$ cat config.mk
export PLATFORM = asap7
export DESIGN_NAME = seq_alu
export DESIGN_NICKNAME = d
export VERILOG_FILES = /design/src/rtl/seq_alu.sv
export SDC_FILE = /design/constraint.sdc
export NUM_CORES = 1
export LEC_CHECK = 0
export BUFFER_PORTS_ARGS = -buffer_cell BUFx2_ASAP7_75t_R
export CAP_MARGIN = 20
export CORE_MARGIN = 1
export CORE_UTILIZATION = 48
export CORNER = WC
export DETAILED_ROUTE_END_ITERATION = 6
export GPL_ROUTABILITY_DRIVEN = 0
export PLACE_DENSITY_LB_ADDON = 0.25
export RECOVER_POWER = 50
export SYNTH_ARGS = -nofsm -noshare
export SYNTH_HDL_FRONTEND = slang
export SYNTH_SLANG_ARGS = --single-unit
$ cat constraint.sdc
# times in ps, capacitances in fF
create_clock -name clk -period 1633 [get_ports clk]
set_clock_uncertainty 15 [all_clocks]
set_input_delay 81.65 -clock clk [delete_from_list [all_inputs] [get_ports clk]]
set_output_delay 81.65 -clock clk [all_outputs]
set_load 3 [all_outputs]
$ cat src/rtl/seq_alu.sv
// rtl/seq_alu.sv - multi-cycle ALU with NZCV flags, conditional execution and shift-add multiplier
// Optional: SEQ_ALU_MUL_EARLY_EXIT_EN stops MUL once the remaining multiplier bits are zero.
module seq_alu #(
  parameter int WIDTH   = 32,
  parameter int IMM_W   = 16,
  parameter int SHAMT_W = 5
) (
  input  logic               clk,
  input  logic               rst,
  input  logic               start,
  input  logic [3:0]         op_code,
  input  logic [3:0]         conditional,
  input  logic               s_bit,
  input  logic [WIDTH-1:0]   source_1,
  input  logic [WIDTH-1:0]   source_2,
  input  logic [IMM_W-1:0]   immediate_value,
  output logic               busy,
  output logic               done,
  output logic               cond_pass,
  output logic [WIDTH-1:0]   result,
  output logic [3:0]         flags
);

  localparam int CNT_W = $clog2(WIDTH + 1);

  localparam logic [3:0] OP_ADD = 4'd0,  OP_SUB = 4'd1,  OP_MUL = 4'd2,  OP_ORR = 4'd3;
  localparam logic [3:0] OP_AND = 4'd4,  OP_EOR = 4'd5,  OP_MVI = 4'd6,  OP_MOV = 4'd7;
  localparam logic [3:0] OP_LSR = 4'd8,  OP_LSL = 4'd9,  OP_ROR = 4'd10, OP_CMP = 4'd11;
  localparam logic [3:0] OP_ADR = 4'd12;

  typedef enum logic [1:0] {IDLE, EXEC, MUL} state_t;

  state_t state_q, state_d;

  logic [3:0]         op_q;
  logic               s_q;
  logic               cond_ok_q;
  logic [WIDTH-1:0]   a_q, b_q;
  logic [IMM_W-1:0]   imm_q;
  logic [WIDTH-1:0]   acc_q, mcand_q, mplier_q;
  logic [CNT_W-1:0]   cnt_q;

  function automatic logic cond_eval(input logic [3:0] c, input logic [3:0] f);
    logic n, z, cy, v;
    {n, z, cy, v} = f;
    case (c)
      4'd0:    cond_eval = z;
      4'd1:    cond_eval = !z;
      4'd2:    cond_eval = cy;
      4'd3:    cond_eval = !cy;
      4'd4:    cond_eval = n;
      4'd5:    cond_eval = !n;
      4'd6:    cond_eval = v;
      4'd7:    cond_eval = !v;
      4'd8:    cond_eval = cy && !z;
      4'd9:    cond_eval = !cy || z;
      4'd10:   cond_eval = (n == v);
      4'd11:   cond_eval = (n != v);
      4'd12:   cond_eval = !z && (n == v);
      4'd13:   cond_eval = z || (n != v);
      default: cond_eval = 1'b1;
    endcase
  endfunction

  logic accept, pass_now, mul_last;

  assign busy     = (state_q != IDLE);
  assign accept   = start && !busy;
  assign pass_now = cond_eval(conditional, flags);

`ifdef SEQ_ALU_MUL_EARLY_EXIT_EN
  assign mul_last = (cnt_q != '0) && (mplier_q == '0);
`else
  assign mul_last = (cnt_q == CNT_W'(WIDTH));
`endif

  always_ff @(posedge clk or posedge rst) begin
    if (rst) state_q <= IDLE;
    else     state_q <= state_d;
  end

  always_comb begin
    state_d = state_q;
    case (state_q)
      IDLE:    if (accept) state_d = (op_code == OP_MUL && pass_now) ? MUL : EXEC;
      EXEC:    state_d = IDLE;
      MUL:     if (mul_last) state_d = IDLE;
      default: state_d = IDLE;
    endcase
  end

  logic [WIDTH:0]     sum, diff;
  logic [SHAMT_W-1:0] shamt, lsr_idx, lsl_idx;
  logic [SHAMT_W:0]   inv_shamt;
  logic [WIDTH-1:0]   alu_res;
  logic               alu_c, alu_v, wr_res, upd_flags;
  logic [3:0]         flags_new;

  assign sum       = {1'b0, a_q} + {1'b0, b_q};
  assign diff      = {1'b0, a_q} - {1'b0, b_q};
  assign shamt     = imm_q[SHAMT_W+2:3];
  assign inv_shamt = (SHAMT_W+1)'(WIDTH) - {1'b0, shamt};
  assign lsr_idx   = shamt - SHAMT_W'(1);
  assign lsl_idx   = inv_shamt[SHAMT_W-1:0];

  always_comb begin
    alu_res = '0;
    alu_c   = flags[1];
    alu_v   = flags[0];
    case (op_q)
      OP_ADD: begin
        alu_res = sum[WIDTH-1:0];
        alu_c   = sum[WIDTH];
        alu_v   = (a_q[WIDTH-1] == b_q[WIDTH-1]) && (sum[WIDTH-1] != a_q[WIDTH-1]);
      end
      OP_SUB, OP_CMP: begin
        alu_res = diff[WIDTH-1:0];
        alu_c   = !diff[WIDTH];
        alu_v   = (a_q[WIDTH-1] != b_q[WIDTH-1]) && (diff[WIDTH-1] != a_q[WIDTH-1]);
      end
      OP_ORR: alu_res = a_q | b_q;
      OP_AND: alu_res = a_q & b_q;
      OP_EOR: alu_res = a_q ^ b_q;
      OP_MVI, OP_ADR: alu_res = WIDTH'(imm_q);
      OP_MOV: alu_res = a_q;
      OP_LSR: begin
        alu_res = a_q >> shamt;
        if (shamt != '0) alu_c = a_q[lsr_idx];
      end
      OP_LSL: begin
        alu_res = a_q << shamt;
        if (shamt != '0) alu_c = a_q[lsl_idx];
      end
      OP_ROR: begin
        // Shift by WIDTH (shamt=0) yields 0 on the left term, so the rotate degenerates to A.
        alu_res = (a_q >> shamt) | (a_q << inv_shamt);
        if (shamt != '0) alu_c = alu_res[WIDTH-1];
      end
      default: alu_res = '0;
    endcase
  end

  assign flags_new = {alu_res[WIDTH-1], (alu_res == '0), alu_c, alu_v};
  assign wr_res    = (op_q != OP_CMP) && (op_q <= OP_ADR);
  assign upd_flags = (s_q || op_q == OP_CMP) && (op_q <= OP_ADR);

  always_ff @(posedge clk or posedge rst) begin
    if (rst) begin
      result    <= '0;
      flags     <= '0;
      done      <= 1'b0;
      cond_pass <= 1'b0;
      op_q      <= '0;
      s_q       <= 1'b0;
      cond_ok_q <= 1'b0;
      a_q       <= '0;
      b_q       <= '0;
      imm_q     <= '0;
      acc_q     <= '0;
      mcand_q   <= '0;
      mplier_q  <= '0;
      cnt_q     <= '0;
    end else begin
      done <= 1'b0;
      case (state_q)
        IDLE: if (accept) begin
          op_q      <= op_code;
          s_q       <= s_bit;
          cond_ok_q <= pass_now;
          a_q       <= source_1;
          b_q       <= source_2;
          imm_q     <= immediate_value;
          acc_q     <= '0;
          mcand_q   <= source_1;
          mplier_q  <= source_2;
          cnt_q     <= '0;
        end
        EXEC: begin
          done      <= 1'b1;
          cond_pass <= cond_ok_q;
          if (cond_ok_q) begin
            if (wr_res)    result <= alu_res;
            if (upd_flags) flags  <= flags_new;
          end
        end
        MUL: begin
          if (mul_last) begin
            done      <= 1'b1;
            cond_pass <= 1'b1;
            result    <= acc_q;
            if (s_q) flags <= {acc_q[WIDTH-1], (acc_q == '0), flags[1:0]};
          end else begin
            if (mplier_q[0]) acc_q <= acc_q + mcand_q;
            mcand_q  <= mcand_q << 1;
            mplier_q <= mplier_q >> 1;
            cnt_q    <= cnt_q + CNT_W'(1);
          end
        end
        default: ;
      endcase
    end
  end

endmodule

# Word level (Yosys, flattened, before mapping)
# Cells that the tools add are included.
[word_totals]
regBits = 228
output_inout_bits = 39
[op_classes]
n_addsub = 6
order_cmp = 3
eq_ne = 46
shift = 3
mux = 41
n_bitwise = 5
n_reduce_logical = 39
[op_table]
columns = ["op", "count"]
rows = [
  ["$mux 32", 10],
  ["$pmux 32 s10", 1],
  ["$pmux 32 s2", 4],
  ["$logic_not 32->1", 2],
  ["$or 32x32->32", 2],
  ["$eq 4x4->1 const B", 11],
  ["$add 32x32->33", 1],
  ["$sub 32x32->33", 1],
  ["$add 32x32->32", 1],
  ["$and 32x32->32", 1],
  ["$eq 4x3->1 const B", 8],
  ["$shl 32x5->32", 1],
  ["$shl 32x6->32", 1],
  ["$shr 32x5->32", 1],
  ["$xor 32x32->32", 1],
  ["$ne 2x2->1 const B", 11],
  ["$eq 4x2->1 const B", 4],
  ["$mux 4", 4],
  ["$pmux 1 s14", 1],
  ["$lt 5x6->1 const B", 2],
  ["$mux 6", 2],
  ["$pmux 6 s2", 1],
  ["$bmux 1 s5", 2],
  ["$reduce_and 5->1", 2],
  ["30 further kinds", 68],
]

# Depth between registers and ports, before layout
# Gate-level depths: netlist (run 1).
[depth]
ltp_word = 8
depth_mapped = 16
ltp_nobuf = 14

# Least setup slack after synthesis (run 1)
# Ideal clock, no wire load.
[synth_path]
kind = "register -> register"
start = "register a_q[1]"
end = "register flags[2]"
setup_ps = 34.4
arrival_ps = 785.4
required_time_ps = 1583.6
setup_slack_ps = 798.2
stages_incl_launch_ff = 16
n_path_buf = 1
synth_period_minus_slack_ps = 834.8
path_cell_list = "DFFASRHQNx1 > BUFx3 > INVx1 > FAx1 > MAJx2 > MAJx2 > OA211x2 > OA31x2 > OA21x2 > OA21x2 > OAI21x1 > XNOR2x2 > AO221x1 > NOR2x1 > AND5x1 > AO31x2"
[synth_via]
elab_chain_cells = 7
word_cells_on_any_way = 14
classes_between = "add/sub: 2; shift: 3; mux: 4; bitwise: 4; reduce/logical: 1"
[synth_lines]
columns = ["element", "line_no", "rtl"]
rows = [
  ["start: declaration", "38", "logic [WIDTH-1:0] a_q, b_q;"],
  ["start signal: assignment", "170", "a_q <= source_1;"],
  ["branches (longest 2 deep; another with $sub 32x32->33)", "--", ""],
  ["$pmux 32 s10 *", "110", "case (op_q)"],
  ["$logic_not 32->1 *", "143", "assign flags_new = {alu_res[WIDTH-1], (alu_res == '0), alu_c, alu_v};"],
  ["$mux 4 *", "183", "if (upd_flags) flags <= flags_new;"],
  ["$mux 4 *", "181", "if (cond_ok_q) begin"],
  ["$pmux 4 s2 *", "165", "case (state_q)"],
  ["end signal: assignment", "183", ""],
  ["end signal: assignment", "191", "if (s_q) flags <= {acc_q[WIDTH-1], (acc_q == '0), flags[1:0]};"],
  ["end: declaration", "21", "output logic [3:0] flags"],
]
# Every way passes the cells marked *. The select of a mux whose other input is x is not followed.
# A chain may end at the register's enable or synchronous reset.

# Final worst setup path (run 1)
[layout_path]
start = "register imm_q[3]"
end = "register flags[2]"
[layout_via]
elab_chain_cells = 8
word_cells_on_any_way = 10
classes_between = "add/sub: 1; shift: 3; mux: 4; bitwise: 1; reduce/logical: 1"
[layout_lines]
columns = ["element", "line_no", "rtl"]
rows = [
  ["start: declaration", "39", "logic [IMM_W-1:0] imm_q;"],
  ["start signal: assignment", "172", "imm_q <= immediate_value;"],
  ["$sub 6x5->6", "102", "assign inv_shamt = (SHAMT_W+1)'(WIDTH) - {1'b0, shamt};"],
  ["$shl 32x6->32", "136", "alu_res = (a_q >> shamt) | (a_q << inv_shamt);"],
  ["$or 32x32->32", "136", ""],
  ["$pmux 32 s10 *", "110", ""],
  ["$logic_not 32->1 *", "143", ""],
  ["$mux 4 *", "183", ""],
  ["$mux 4 *", "181", ""],
  ["$pmux 4 s2 *", "165", ""],
]
# Every way passes the cells marked *; elsewhere a longest branch is shown, timed or not. The select of a mux whose other input is x is not followed.

==> metrics.txt, run 1 <==
Logic pwr share 67.0%; routed length per instance 3.43 um; number of setup violations in the final report 0; FILL cells 4088; die area 887 um^2; RSZ-0062 raised after global routing false; pin count of the biggest net entering global routing 99; Fin Setup TNS 0 ps; CTS Hold Bufs 46; Area Growth Syn to Fin 5.40%; post-synth top area cell DFFASRHQNx1; gr ovfl total 0; Clock power frac 12.1%; vias in the first global route 28100; Slew Limit Fails 178; global-route wire length before repair 17400 um; GRT Util Overall 15.8%; TritonCTS clock tree done; worst-skew pair later-pin latency 130 ps; mean post-synth cell area 0.120 um^2; Final Routed Wirelength 12100 um; CTS resizes 0; Peak Freq 0.924 GHz; Flop pwr share 20.9%; Yosys Warn Count 1; hpwl dp 9380 um; Pint 486 uW; Top Ports 131; drt drc 0; Yosys cell types 49; Clock Tree Buf Depth 3; CTS root buf BUFx8; DR vias/cell 9.35; post-synthesis cell count 3082; failing checks slew limit; CTS clock-pin slew for the worst setup and hold paths 24 ps; DR pass1 iterations 4; dominant synthesized flop cell DFFASRHQNx1; Leak 3.97 uW; clk sink count 228; Port Buffer Count 130; Reg2Reg Depth 13; cell with the most instances after synthesis AO21x1; Antenna Nets Post-Route 0; worst path arrival time 1159 ps; Layout Nets 3370; postcts setup bufs 0; R2R Setup Slk 551 ps; crit path kind reg -> reg; ys async rst share 100%; run status finished with violations; slew at the pin closest to its max-slew limit 597 ps; H-tree levels 1; min Tclk post-route 1082 ps; DRT iter0 DRCs 1070; area of the multi-input gates 253 um^2; reg2reg start imm_q[3]$_DFFE_PP0P_; Final Util 51.2%; Psw 404 uW; Synth Register Bits 228; max_cap viols 0; register area share after synthesis 23.3%; share of layout cells above drive strength 1 39.2%; # rows 102; Cell Area, Synth 370 um^2; final worst-path cycle share 66.2%; WHS Endpoint mcand_q[30]$_DFFE_PP0P_; Antenna Cells 0; switching share of power 45.2%; Rel. slew slack -86.5%; crit start category register; Hold Fails Final Rpt 0; Initial Util 48.5%; die width 29.8 um; synth cell count leaders 321 x AO21x1, 273 x OA21x2, 250 x BUFx2; worst vdd ir 1.04 mV; required time of the worst setup path 1710 ps; die span in y 29.8 um; hold_sp source_1[30]; hold crit path type in -> reg; core area 763 um^2; FF+latch area 86.4 um^2; CP Capture Type register; Area contributors post-synth DFFASRHQNx1 23%, AO21x1 7.6%, OA21x2 7.5%, OA211x2 6.9%, NAND2x1 5.0%; share of the synthesized area in the top cell type 23.3%; total CTS buffers 16; crit-path max FO 98; Pwr Density 2290 nW/um^2; count of cells along the worst hold path 4; capturing point of the worst reg2reg path flags[2]$_DFFE_PP0P_; vias 33100
==> power groups by stage <==
| stage | registers (uW) | logic [uW] | clock network, uW |
|---|---|---|---|
| finish | 187 | 599 | 108 |
| global route | 189 | 612 | 113 |
| CTS | 186 | 584 | 109 |
| detailed placement | 188 | 581 | 0 |
| global placement | 188 | 578 | 0 |
| floorplan | 171 | 509 | 0 |
==> area by class of cell <==
cell class | instances | share of cell area [%]
timing repair buffer | 228 | 4.39
inverter | 229 | 2.60
tie | 228 | 2.56
sequential | 228 | 22.1
clock inverter | 5 | 0.243
multi-input combinational | 2344 | 64.7
tap | 256 | 1.91
clock buffer | 23 | 1.45
==> metrics by stage <==
step	total power, uW	cells	worst slack, ps	instance area [um^2]	hold slack, ps
floorplan	681	3309	432	380	63.9
global placement	766	3467	621	380	69.1
detailed placement	770	3467	610	380	71.3
CTS	879	3541	591	390	1.47
global route	913	3541	548	390	3.26
finish	893	3541	551	390	5.95
==> cell usage in the layout (no fill, tap or decap), types with 78 or more instances in the layout <==
cell type / n
AO21x1: 321
OA21x2: 273
DFFASRHQNx1: 228
TIEHIx1: 228
INVx1: 219
OA211x2: 219
BUFx2: 217
NAND2x1: 213
OR3x1: 176
AND2x2: 130
AND3x1: 118
OR2x2: 108
XNOR2x2: 85
MAJx2: 83
OAI21x1: 82
XOR2x2: 80
NOR2x1: 78
==> cells by family after synthesis <==
family / share of synthesized area [%]
buf+inv: 8.45
flops: 23.3
compound gates: 35.8
xor+xnor: 7.19
fa+ha+maj: 3.11
other cells: 0.0118
simple gates: 22.0
==> state kept, by name, indices dropped and copies added, names as in the netlist, 2 cells and up <==
signal,flops
a_q,32
acc_q,32
b_q,32
mcand_q,32
mplier_q,32
result,32
imm_q,16
cnt_q,6
flags,4
op_q,4
state_q,2
==> how the worst max path moves through the flow <==
stage / start / depth (start not counted) / slack [ps] / to
finish: imm_q[3]$_DFFE_PP0P_ / 13 / 551 / flags[2]$_DFFE_PP0P_
global route: imm_q[3]$_DFFE_PP0P_ / 13 / 548 / flags[2]$_DFFE_PP0P_
CTS: imm_q[4]$_DFFE_PP0P_ / 14 / 591 / flags[2]$_DFFE_PP0P_
detailed placement: imm_q[4]$_DFFE_PP0P_ / 14 / 610 / flags[2]$_DFFE_PP0P_
global placement: imm_q[4]$_DFFE_PP0P_ / 14 / 621 / flags[2]$_DFFE_PP0P_
floorplan: rst / 1 / 432 / a_q[0]$_DFFE_PP0P_
==> worst max-delay path, stage by stage, from the launching register on <==
cell	delay, ps
DFFASRHQNx1	131
BUFx6f	108
AND4x1	129
NOR2x1	85
AND2x2	91
NAND2x1	40
OA22x2	46
AND3x1	37
AND4x1	53
AND3x1	41
AND4x1	53
AND5x1	74
AND5x1	70
AO31x2	35
==> metal layers <==
metal | vias to the layer above | GRT usage [%] | routed length [um]
M1 | 11200 | - | -
M2 | 18100 | 35.1 | 3820
M3 | 3335 | 31.3 | 5720
M4 | 409 | 5.34 | 1880
M5 | 32 | 4.96 | 633
M6 | 16 | 0.493 | 43
M7 | - | 0.381 | 36
No activity file was read; power rests on OpenSTA's default activity.
==> inputs of run 2 (changes only) <==
==> constraint.sdc (replaced) <==
# times in ps, capacitances in fF
create_clock -name clk -period 1005 [get_ports clk]
set_clock_uncertainty 15 [all_clocks]
set_input_delay 50.25 -clock clk [delete_from_list [all_inputs] [get_ports clk]]
set_output_delay 50.25 -clock clk [all_outputs]
set_load 3 [all_outputs]
==> run 2 against run 1 <==
Against the previous run:
- the run ends with capacitance limit, slew limit unresolved
- non-clock buffer count rose by 132
- count of clock-buffer cells in the layout up 2
- total power rose by 64%
- core utilization rose by 1.3 points
==> metrics.txt, run 2 (synthesis results as in run 1) <==
run status finished with violations (unchanged); failing checks capacitance limit, slew limit (was slew limit); RSZ-0062 raised after global routing false (unchanged); share of layout cells above drive strength 1 41.6% (was 39.2%); H-tree levels 1 (unchanged); DR vias/cell 9.17 (was 9.35); # rows 102 (unchanged); dpl ws 117 ps (was 610 ps); Post-Place Cells 3524 (was 3467); min Tclk post-route 933 ps (was 1082 ps); most frequent cells in the layout 339 x BUFx2, 321 x AO21x1, 273 x OA21x2 (was 321 x AO21x1, 273 x OA21x2, 228 x DFFASRHQNx1, 228 x TIEHIx1); DRT iter0 DRCs 1208 (was 1070); DR top layer M7 (unchanged); Rel. slew slack -275% (was -86.5%); die width 29.8 um (unchanged); FILL cells 4052 (was 4088); CP Capture Type register (unchanged); required time of the worst setup path 1075 ps (was 1710 ps); global-route wire length before repair 17500 um (was 17400 um); WL M2 3850 um (was 3820 um); DR WL M3 5720 um (about the same); Hold Fails Final Rpt 0 (unchanged); crit start category register (unchanged); pin count of the biggest net entering global routing 88 (was 99); Top Ports 131 (unchanged); DR pass1 iterations 6 (was 4); Leak 4.13 uW (was 3.97 uW); clk sink count 228 (unchanged); max_cap viols 1 (was 0); crit path kind reg -> reg (unchanged); commonest non-fill, non-tap cell in the layout BUFx2 (was AO21x1); Final Non-Filler Cells 3672 (was 3541); Area Growth Syn to Fin 8.06% (was 5.40%); hpwl dp 9590 um (was 9380 um); GRT Util Overall 15.9% (was 15.8%); die span in y 29.8 um (unchanged); Port Buffer Count 130 (unchanged); Pwr Density 3660 nW/um^2 (was 2290 nW/um^2); hold_sp source_2[18] (was source_1[30]); area of the multi-input gates 253 um^2 (unchanged); Final Routed Wirelength 12200 um (was 12100 um); crit-path max FO 67 (was 98); CTS clock-pin slew for the worst setup and hold paths 21 ps (was 24 ps); Initial Util 48.5% (unchanged); routed length per instance 3.33 um (was 3.43 um); vias 33700 (was 33100); die area 887 um^2 (unchanged); Antenna Cells 0 (unchanged); Slew Limit Fails 233 (was 178); TritonCTS clock tree done (unchanged); Fin Setup TNS 0 ps (unchanged); reg2reg start imm_q[4]$_DFFE_PP0P_ (was imm_q[3]$_DFFE_PP0P_); drt drc 0 (unchanged); hold crit path type in -> reg (unchanged); gr ovfl total 0 (unchanged); total CTS buffers 16 (unchanged); WL M4 1990 um (was 1880 um); worst path arrival time 1003 ps (was 1159 ps); vias in the first global route 28300 (was 28100); Clock Tree Buf Depth 3 (unchanged); slew at the pin closest to its max-slew limit 1200 ps (was 597 ps); FF+latch area 86.4 um^2 (unchanged); final worst-path cycle share 92.8% (was 66.2%); CTS root buf BUFx8 (unchanged); Layout Nets 3502 (was 3370); Setup WS post-layout 72.1 ps (was 551 ps); worst setup path start imm_q[4]$_DFFE_PP0P_ (was imm_q[3]$_DFFE_PP0P_); worst vdd ir 1.90 mV (was 1.04 mV); Peak Freq 1.07 GHz (was 0.924 GHz); Antenna Nets Post-Route 0 (unchanged); number of setup violations in the final report 0 (unchanged); core area 763 um^2 (unchanged); worst-skew pair later-pin latency 125 ps (was 130 ps)
==> run 2: cell count changes in the layout (fill, tap and decap cells not counted), moves of 2 or more <==
cell / before / now
BUFx8: 5 / 8
BUFx3: 6 / 10
INVx4: 2 / 0
BUFx2: 217 / 339
BUFx6f: 2 / 7
==> run 2: per-layer routing <==
layer / global-route usage [%] / up-vias
M2: 35.9 / 18300
M3: 31.2 / 3479
M1: - / 11500
M7: 0.275 / -
M5: 4.74 / 23
M6: 0.139 / 4
M4: 5.63 / 413
==> run 2: metrics by stage <==
stage	total power [uW]	cell area, um^2	utilization, %	hold slack (ps)
2_1_floorplan	1100	380	-	45.8
3_3_place_gp	1250	385	50.5	68.3
3_5_place_dp	1260	385	50.5	69.3
4_1_cts	1440	400	52.5	0.524
5_1_grt	1500	400	52.5	0.0491
6_report	1470	400	52.5	2.16
==> run 2: final timing paths <==
path,endpoint,slack (ps),cells after the start
max,flags[2]$_DFFE_PP0P_,72,13
min reg2reg,result[28]$_DFFE_PP0P_,69,1
max reg2reg,flags[2]$_DFFE_PP0P_,72,13
max in group asynchronous,imm_q[3]$_DFFE_PP0P_,97,5
min in group asynchronous,cnt_q[4]$_DFFE_PP0P_,293,4
min,b_q[18]$_DFFE_PP0P_,2,3
==> run 2: repair_timing <==
item,in CTS,in global routing
hold endpoints to repair,183,1
resized for setup,0,0
hold buffers,120,1
setup buffers,0,0
==> run 2: power breakdown <==
| part | switching, uW | internal [uW] |
|---|---|---|
| Clock | 77.2 | 101 |
| Sequential | 57.7 | 244 |
| Combinational | 521 | 462 |
| Total | 656 | 806 |
==> run 2: area by class of cell <==
type,instances,area share [%]
Multi-Input combinational cell,2344,63.1
Clock buffer,25,1.56
Tap cell,256,1.87
Clock inverter,2,0.0474
Sequential cell,228,21.6
Inverter,229,2.54
Timing Repair Buffer,360,6.79
Tie cell,228,2.49
==> run 2: critical path: stages (launching register included) <==
cell	delay [ps]
DFFASRHQNx1	93
BUFx5	88
NAND2x1	35
OA211x2	65
AO21x1	45
AO222x2	79
AO221x1	49
OR4x1	74
NOR2x1	24
AND5x2	50
AND4x1	54
AND5x1	72
AND5x1	67
AO31x2	34
==> inputs of run 3 (changes only) <==
--- a/config.mk
+++ b/config.mk
@@ -14,6 +14,7 @@
 export GPL_ROUTABILITY_DRIVEN = 0
 export PLACE_DENSITY_LB_ADDON = 0.25
 export RECOVER_POWER = 50
+export REMOVE_ABC_BUFFERS = 1
 export SYNTH_ARGS = -nofsm -noshare
 export SYNTH_HDL_FRONTEND = slang
 export SYNTH_SLANG_ARGS = --single-unit
==> run 3 against run 2 <==
Against the previous run:
- the run ends with slew limit unresolved
- global-route usage grew 0.24 points
- final cell count increased by 0.82%
- die area unchanged
- count of clock-buffer cells in the layout shrank 2
- sequential power is essentially flat
- via count increased by 0.94%
- setup slack got worse by 0.85 ps
- routed wire length grew 1.2%
- critical path depth shrank 1
==> metrics.txt, run 3 (synthesis results as in run 1) <==
CP Buf/Inv Count 2 (was 1); CP Depth 12 (was 13); R2R Setup Slk 71 ps (was 72 ps); FF+latch area 86.4 um^2 (unchanged); crit start category register (unchanged); Top Ports 131 (unchanged); Peak Freq 1.07 GHz (about the same); gr ovfl total 0 (unchanged); Power, Total 1480 uW (was 1470 uW); most used cell, CP AND5x1 (unchanged); commonest non-fill, non-tap cell in the layout BUFx2 (unchanged); capturing point of the worst reg2reg path flags[2]$_DFFE_PP0P_ (unchanged); final worst-path cycle share 92.9% (was 92.8%); critical path cell sequence INVx1, AND5x1, BUFx2, NAND2x1, OA222x2, OAI21x1, AO21x1, AOI211x1, OA21x2, AND5x1, AND5x1, AO31x2 (was BUFx5, NAND2x1, OA211x2, AO21x1, AO222x2, AO221x1, OR4x1, NOR2x1, AND5x2, AND4x1, AND5x1, AND5x1, AO31x2); die width 29.8 um (unchanged); CTS root buf BUFx8 (unchanged); DRT iter0 DRCs 1157 (was 1208); min Tclk post-route 934 ps (was 933 ps); clk sink count 228 (unchanged); required time of the worst setup path 1083 ps (was 1075 ps); run status finished with violations (unchanged); Worst path slowest cell DFFASRHQNx1 (unchanged); worst-skew pair later-pin latency 129 ps (was 125 ps); Rel. slew slack -109% (was -275%); # rows 102 (unchanged); Pint 803 uW (was 806 uW); postcts setup bufs 0 (unchanged); worst vdd ir 1.70 mV (was 1.90 mV); Final Util 52.8% (was 52.5%); vias 34000 (was 33700); Initial Util 48.5% (unchanged); Leak 4.15 uW (was 4.13 uW); pin count of the biggest net entering global routing 90 (was 88); reg2reg start op_q[0]$_DFFE_PP0P_ (was imm_q[4]$_DFFE_PP0P_); global-route wire length before repair 17800 um (was 17500 um); Flop pwr share 20.6% (about the same); Clock power frac 12.2% (about the same); Slew Limit Fails 195 (was 233); worst setup path start op_q[0]$_DFFE_PP0P_ (was imm_q[4]$_DFFE_PP0P_); Port Buffer Count 130 (unchanged); routed length per instance 3.34 um (was 3.33 um); total CTS buffers 16 (unchanged); worst path arrival time 1012 ps (was 1003 ps); die area 887 um^2 (unchanged); Psw 669 uW (was 656 uW); Post-DP Area 385 um^2 (about the same); Worst path max stage delay 162 ps (was 93 ps); CTS clock-pin slew for the worst setup and hold paths 23 ps (was 21 ps); drt drc 0 (unchanged); share of layout cells above drive strength 1 42.1% (was 41.6%); Clock Tree Buf Depth 3 (unchanged); Pwr Density 3670 nW/um^2 (was 3660 nW/um^2); DR vias/cell 9.18 (was 9.17); core area 763 um^2 (unchanged); failing checks slew limit (was capacitance limit, slew limit); hold crit path type in -> reg (unchanged); max_cap viols 0 (was 1); WHS 3.68 ps (was 2.16 ps); Antenna Cells 0 (unchanged); die span in y 29.8 um (unchanged); most frequent cells in the layout 371 x BUFx2, 321 x AO21x1, 273 x OA21x2 (was 339 x BUFx2, 321 x AO21x1, 273 x OA21x2); Logic pwr share 67.3% (about the same); CP endpoint flags[2]$_DFFE_PP0P_ (unchanged); post-route cell area 402 um^2 (was 400 um^2); Largest delay share family, worst path simple AND/OR/NAND/NOR gates (unchanged); CP Capture Type register (unchanged); Hold Fails Final Rpt 0 (unchanged); crit-path max FO 22 (was 67); crit path kind reg -> reg (unchanged); slew at the pin closest to its max-slew limit 669 ps (was 1200 ps); vias in the first global route 28600 (was 28300); number of setup violations in the final report 0 (unchanged); Area Growth Syn to Fin 8.69% (was 8.06%); FILL cells 4071 (was 4052); Antenna Nets Post-Route 0 (unchanged); hpwl dp 9470 um (was 9590 um); RSZ-0062 raised after global routing false (unchanged); GRT Util Overall 16.1% (was 15.9%); DR WL M3 5840 um (was 5720 um); DR pass1 iterations 5 (was 6); WL M4 2070 um (was 1990 um); switching share of power 45.3% (was 44.7%); CTS resizes 0 (unchanged); CTS Hold Bufs 153 (was 120); Layout Nets 3533 (was 3502); Reg2Reg Depth 12 (was 13); WL M2 3980 um (was 3850 um); area of the multi-input gates 253 um^2 (unchanged); TritonCTS clock tree done (unchanged); H-tree levels 1 (unchanged); Final Routed Wirelength 12400 um (was 12200 um)
## run 3: cell count changes in the layout (fill, tap and decap cells not counted)
cell	before	now
BUFx8	8	6
CKINVDCx6p67	0	1
INVx6	1	0
INVx11	0	1
BUFx2	339	371
BUFx3	10	9
## run 3: final cells by class
class / instances / area share (%)
clock buffers: 23 / 1.46
multi-input cells: 2344 / 62.7
well taps: 256 / 1.85
repair buffers: 391 / 7.31
clock inverters: 3 / 0.152
flip-flops and latches: 228 / 21.5
tie cells: 228 / 2.48
inverters: 229 / 2.53
## run 3: worst reg2reg max path: cells and delay by family, from the launching register on
kind / cells / stage delay, ps
flops: 1 / 162
simple gates: 4 / 292
buf+inv: 2 / 193
compound gates: 6 / 239
## run 3: how the worst min path moves through the flow
| stage | from | cells after the start | endpoint | slack, ps |
|---|---|---|---|---|
| CTS | source_1[31] | 5 | mcand_q[31]$_DFFE_PP0P_ | 0.07 |
| floorplan | source_1[0] | 1 | mcand_q[0]$_DFFE_PP0P_ | 46 |
| global placement | mplier_q[30]$_DFFE_PP0P_ | 1 | mplier_q[30]$_DFFE_PP0P_ | 72 |
| finish | source_1[26] | 5 | mcand_q[26]$_DFFE_PP0P_ | 4 |
| global route | source_1[26] | 5 | mcand_q[26]$_DFFE_PP0P_ | 0.7 |
| detailed placement | mcand_q[31]$_DFFE_PP0P_ | 1 | mcand_q[31]$_DFFE_PP0P_ | 76 |
## run 3: power by group through the flow
stage          logic [uW]  registers [uW]  clock network [uW]
6_report              993             304                 180
5_1_grt              1010             307                 187
4_1_cts               968             303                 180
3_5_place_dp          954             306                   0
3_3_place_gp          951             305                   0
2_1_floorplan         763             326                   0
## run 3: through the flow
stage	setup slack, ps	TNS (ps)	std cells
5_1_grt	74.0	0	3702
6_report	71.3	0	3702
2_1_floorplan	-881	-104238	3029
3_3_place_gp	114	0	3522
3_5_place_dp	111	0	3522
4_1_cts	97.3	0	3701
## run 3: metal layers
| metal | part of all wire (%) | track usage, % | up-vias |
|---|---|---|---|
| M4 | 17 | 6.43 | 400 |
| M6 | 0.14 | 0 | 0 |
| M3 | 47 | 32.1 | 3578 |
| M5 | 3.7 | 3.32 | 35 |
| M2 | 32 | 36.9 | 18500 |
| M1 | - | - | 11500 |
| M7 | 0 | 0 | - |
